File: src/rtl/clk_div_pkg.sv
// Shared types and defaults for the clock divider bank.
// half_up gives the high-phase length of a divisor: ceil(P/2) without overflow.
package clk_div_pkg;
    localparam int DEF_CHANNELS = 4;
    localparam int DEF_WIDTH    = 16;

    typedef logic [DEF_WIDTH-1:0] div_t;

    function automatic div_t half_up(div_t p);
        return (p >> 1) + div_t'(p[0]);
    endfunction
endpackage

File: src/rtl/clk_div_chan.sv
// One divider channel: counter, active/pending divisor, registered wave and tick.
// Pending divisors only land on a boundary (wrap, disabled, or sync).
module clk_div_chan
    import clk_div_pkg::*;
#(
    parameter int               WIDTH     = DEF_WIDTH,
    parameter logic [WIDTH-1:0] RESET_DIV = '0
) (
    input  logic             clk,
    input  logic             resetn,
    input  logic             load,
    input  logic [WIDTH-1:0] load_val,
    input  logic             sync,
    output logic             div_out,
    output logic             tick,
    output logic             pend
);
    logic [WIDTH-1:0] cnt_q, cnt_d, p_q, p_d, nxt_q, nxt_d, half_d;
    logic             pend_q, pend_d, div_out_q, div_out_d, tick_q, tick_d;
    logic             wrap, boundary;

    always_comb begin
        wrap     = (p_q != '0) && (cnt_q == p_q - WIDTH'(1));
        boundary = sync || wrap || (p_q == '0);
        cnt_d    = boundary ? '0 : cnt_q + WIDTH'(1);
        p_d      = p_q;
        nxt_d    = nxt_q;
        pend_d   = pend_q;
        // pend_q is the registered flag, so a write never applies in its own accept cycle
        if (pend_q && boundary) begin
            p_d    = nxt_q;
            pend_d = 1'b0;
        end
        if (load) begin
            nxt_d  = load_val;
            pend_d = 1'b1;
        end
        half_d    = (p_d >> 1) + WIDTH'(p_d[0]);
        div_out_d = (p_d != '0) && (cnt_d < half_d);
        tick_d    = (p_d != '0) && (cnt_d == '0);
    end

    always_ff @(posedge clk) begin
        if (!resetn) begin
            cnt_q     <= '0;
            p_q       <= RESET_DIV;
            nxt_q     <= '0;
            pend_q    <= 1'b0;
            div_out_q <= (RESET_DIV != '0);
            tick_q    <= (RESET_DIV != '0);
        end else begin
            cnt_q     <= cnt_d;
            p_q       <= p_d;
            nxt_q     <= nxt_d;
            pend_q    <= pend_d;
            div_out_q <= div_out_d;
            tick_q    <= tick_d;
        end
    end

    assign div_out = div_out_q;
    assign tick    = tick_q;
    assign pend    = pend_q;
endmodule

File: src/rtl/clk_div_bank.sv
// Bank of programmable clock dividers with a shared config port and global sync.
// Top level is decode only; all state lives in the per-channel instances.
module clk_div_bank
    import clk_div_pkg::*;
#(
    parameter int          CHANNELS  = DEF_CHANNELS,
    parameter int          WIDTH     = DEF_WIDTH,
    parameter int unsigned RESET_DIV = 0,
    parameter int          CW        = (CHANNELS > 1) ? $clog2(CHANNELS) : 1
) (
    input  logic                clk,
    input  logic                resetn,
    input  logic                cfg_valid,
    output logic                cfg_ready,
    input  logic [CW-1:0]       cfg_chan,
    input  logic [WIDTH-1:0]    cfg_div,
    input  logic                sync,
    output logic [CHANNELS-1:0] div_out,
    output logic [CHANNELS-1:0] tick,
    output logic [CHANNELS-1:0] pending
);
    logic [CHANNELS-1:0] pend_w, load;
    logic [2**CW-1:0]    pend_pad;
    logic                accept;

    always_comb begin
        // Zero padding makes out-of-range indices always ready; their writes match no channel.
        pend_pad                 = '0;
        pend_pad[CHANNELS-1:0]   = pend_w;
        cfg_ready                = !pend_pad[cfg_chan];
        accept                   = cfg_valid && cfg_ready;
        load                     = '0;
        for (int i = 0; i < CHANNELS; i++)
            load[i] = accept && (32'(cfg_chan) == 32'(i));
    end

    for (genvar g = 0; g < CHANNELS; g++) begin : g_chan
        clk_div_chan #(
            .WIDTH    (WIDTH),
            .RESET_DIV(WIDTH'(RESET_DIV))
        ) u_chan (
            .clk     (clk),
            .resetn  (resetn),
            .load    (load[g]),
            .load_val(cfg_div),
            .sync    (sync),
            .div_out (div_out[g]),
            .tick    (tick[g]),
            .pend    (pend_w[g])
        );
    end

    assign pending = pend_w;
endmodule

File: config.mk
export PLATFORM = ihp-sg13g2
export DESIGN_NAME = clk_div_bank
export DESIGN_NICKNAME = d
export VERILOG_FILES = /design/src/rtl/clk_div_pkg.sv /design/src/rtl/clk_div_chan.sv /design/src/rtl/clk_div_bank.sv
export SDC_FILE = /design/constraint.sdc
export NUM_CORES = 1
export LEC_CHECK = 0
export ABC_AREA = 1
export ABC_CLOCK_PERIOD_IN_PS = 4000
export BUFFER_PORTS_ARGS = -buffer_cell sg13g2_buf_1
export CAP_MARGIN = 5
export CELL_PAD_IN_SITES_DETAIL_PLACEMENT = 0
export CELL_PAD_IN_SITES_GLOBAL_PLACEMENT = 1
export CORE_ASPECT_RATIO = 1.5
export CORE_UTILIZATION = 42
export CTS_CLUSTER_SIZE = 8
export DETAILED_ROUTE_END_ITERATION = 8
export GPL_TIMING_DRIVEN = 1
export HOLD_SLACK_MARGIN = 0.03
export PLACE_DENSITY = 0.68
export SLEW_MARGIN = 20
export SYNTH_ARGS = -nofsm -noshare
export SYNTH_HDL_FRONTEND = slang
export SYNTH_SLANG_ARGS = --single-unit
File: constraint.sdc
create_clock -name clk -period 4 [get_ports clk]
set_input_delay 0.8 -clock clk [delete_from_list [all_inputs] [get_ports clk]]
set_output_delay 0.8 -clock clk [all_outputs]
set_load 0.05 [all_outputs]
==> flow_summary_export.csv <==
group,metric,value,unit
setup_path,cp.required,4.14,ns
power_and_ir_drop,p_int,0.00431,W
setup_path,max_stage_delay,0.19,ns
power_and_ir_drop,power_frac_comb,0.125,
floorplan,fp.dieH,328,µm
floorplan,die_area,0.0756,mm²
drt,ant_nets,0,
power_and_ir_drop,p_leak,1910,nW
power_and_ir_drop,power_frac_seq,0.535,
placed_design,preCtsSetupSlack,0.0369,ns
clock_tree,ctsHtreeMaxLevel,2,
global_route,grt_max_degree,9,
power_and_ir_drop,power,0.00541,W
logic_synthesis,synth_area,0.0241,mm²
sta,hold_viol,0,
sta,worst_slack,0.257,ns
clock_tree,cts_made_buffers,31,
min_path,min_path_type,"reg -> reg",
logic_synthesis,syn_inst,1897,
global_route,grt_usage,0.0839,
floorplan,ios,35,
sta,relSlewSlack,0.848,
run,maxCapViolations,0,
logic_synthesis,synth_top_area_frac,0.415,
logic_synthesis,yosys-top-cells-area,"dfrbpq_1 42%, nor2_1 9.0%, nand2_1 7.9%, inv_1 6.8%, xnor2_1 6.1%",
global_route,grt_pass1_wl,74.4,mm
sta,fin_setup_tns,0,ns
setup_path,cp-start-kind,"flop",
clock_tree,clockBufferDepth,3,
drt,first_iter_violations,603,
floorplan,start_util,0.424,
sta,setup_violations,0,
layout,drive_gt1_frac,0.0576,
setup_path,cpLargestDelayFamily,"simple AND/OR/NAND/NOR gates",
logic_synthesis,synth_ff_type,"dfrbpq_1",
placed_design,numPortBuffers,34,
clock_tree,hold_buffers,0,
power_and_ir_drop,power_density,197,mW/mm²
logic_synthesis,synth-seq-cells,204,
global_route,grt_antenna_before_repair,0,
setup_path,crit_type,"reg -> reg",
layout,fin_util,0.485,
setup_path,end_kind,"flop",
sta,rsz0062_at_grt,"yes",
drt,wire_per_inst,21.9,µm
logic_synthesis,synthTopCellsByCount,"300 x inv_1, 298 x nor2_1, 262 x nand2_1",
layout,n_antenna_cell,0,
power_and_ir_drop,p_sw,0.00110,W
global_route,grt_pass1_vias,11393,
logic_synthesis,syn_avg_cell_area,12.7,µm²
sta,period_needed,3.74,ns
placed_design,dp_hpwl,38.5,mm
floorplan,num_tap_cells,0,
setup_path,arrival,3.88,ns
sta,fmax,0.267,GHz
sta,drv_fanout,0,
drt,drc,0,
sta,slew_viol_final,0,
power_and_ir_drop,swShare,0.203,
logic_synthesis,ys_types,32,
logic_synthesis,synth_largest_area_cell,"dfrbpq_1",
floorplan,core,0.0567,mm²
drt,drtPass1Iterations,5,
setup_path,worstPathMaxFanout,8,
setup_path,timing.critical_path.buf_inv,4,
setup_path,crit_slowest_cell,"dfrbpq_2",
layout,nets,2227,
floorplan,rows,77,
layout,area_growth,14.3,%
power_and_ir_drop,power_frac_clock,0.340,
clock_tree,clock-sinks,204,
drt,vias_per_cell,5.30,
logic_synthesis,synth_most_common_cell,"inv_1",
clock_tree,clockRootBuffer,"buf_16",
logic_synthesis,ys_warn_count,1,
global_route,globalRouteOverflowTotal,0,
drt,dr_total_vias,11701,
logic_synthesis,yosysSeqAreaShare,0.415,
drt,routed_wl,48.3,mm
sta,tightest_slew,0.381,ns
placed_design,place_congestion,0.471,
sta,post-route-period-util,0.936,
status,status,"complete, no violations",
clock_tree,cts_tree,"done",
sta,fin_skew,0.00717,ns
power_and_ir_drop,ir_drop,5.96,mV
floorplan,dieWidth,230,µm
clock_tree,path_clk_slew,0.03,ns
clock_tree,insertion_delay,0.26,ns
final timing paths:
path	startpoint	endpoint	slack (ns)	depth (start not counted)
max	g_chan[2].u_chan.p_q[1]	g_chan[2].u_chan.div_out	0.26	38
min	g_chan[2].u_chan.nxt_q[10]	g_chan[2].u_chan.nxt_q[10]	0.29	2
max reg2reg	g_chan[2].u_chan.p_q[1]	g_chan[2].u_chan.div_out	0.26	38
min reg2reg	g_chan[2].u_chan.nxt_q[10]	g_chan[2].u_chan.nxt_q[10]	0.29	2
cell families (layout without fill, tap and decap cells):
logic type / after synthesis / count (layout) / share of synthesized area
and+or+nand+nor: 885 / 885 / 0.303
buffers and inverters: 437 / 543 / 0.115
AOI/OAI and AO/OA: 260 / 260 / 0.100
DFF: 204 / 204 / 0.415
xor gates and xnor gates: 110 / 110 / 0.0664
other: 1 / 204 / 0.000302
metrics by stage:
stage / hold WS [ns] / instances / instance area (µm²)
after floorplan: 0.266 / 2100 / 25500
after global placement: 0.281 / 2106 / 25400
after detailed placement: 0.283 / 2106 / 25400
after CTS: 0.290 / 2140 / 26900
after global routing: 0.306 / 2206 / 27500
final: 0.286 / 2206 / 27500
sequential cells by signal, summed over array words and instances, names as in the netlist:
| name | cells |
|---|---|
| g_chan.u_chan.cnt_q | 64 |
| g_chan.u_chan.div_out | 4 |
| g_chan.u_chan.nxt_q | 64 |
| g_chan.u_chan.p_q | 64 |
| g_chan.u_chan.pend | 4 |
| g_chan.u_chan.tick | 4 |
power groups by stage:
stage               Clock, W  Combinational, W  Sequential (W)
floorplan                  0          0.000511         0.00290
global placement           0          0.000635         0.00292
detailed placement         0          0.000639         0.00292
CTS                  0.00187          0.000641         0.00290
global route         0.00195          0.000764         0.00290
finish               0.00184          0.000676         0.00290
worst reg2reg max path: cells and delay by family (launching register included):
family	cells	stage delay, ns
compound gates	1	0.05
xor+xnor	2	0.21
buf+inv	4	0.32
flops	1	0.19
simple gates	31	2.84
what timing repair did:
action	4_1_cts	5_1_grt
gates resized for setup	0	16
setup buffers	0	66
setup endpoints to repair	0	5
hold endpoints to repair	0	0
cell type report:
cell class	count	area [µm²]
sequential	204	10000
inverter	308	1690
clock inverter	1	10.9
fill	3588	29200
timing repair buffer	201	1500
clock buffer	33	1500
tie	204	1480
multi-input combinational	1255	11300
placed cells by master (no fill, tap or decap), types with 4 or more instances in the layout:
master / Yosys / final
a21oi_1: 114 / 114
a22oi_1: 13 / 13
and2_1: 24 / 24
buf_1: 109 / 191
buf_16: 0 / 33
buf_2: 8 / 6
buf_4: 7 / 4
dfrbpq_1: 204 / 203
inv_1: 300 / 299
inv_2: 8 / 9
nand2_1: 262 / 256
nand2_2: 21 / 27
nand2b_1: 20 / 20
nand2b_2: 8 / 8
nand3_1: 74 / 74
nand4_1: 31 / 31
nor2_1: 298 / 294
nor2_2: 28 / 32
nor2b_1: 19 / 19
nor3_1: 68 / 68
nor3_2: 4 / 4
nor4_1: 21 / 21
o21ai_1: 127 / 127
tiehi: 1 / 204
xnor2_1: 101 / 101
xor2_1: 9 / 9
routing by layer:
metal / up-vias / wire length (µm) / track usage
Metal5: - / 0 / 0
Metal4: 0 / 1140 / 0.000578
Metal3: 179 / 18800 / 0.118
Metal2: 5059 / 28300 / 0.230
Metal1: 6463 / - / -
Power figures use the tool's default switching activity.
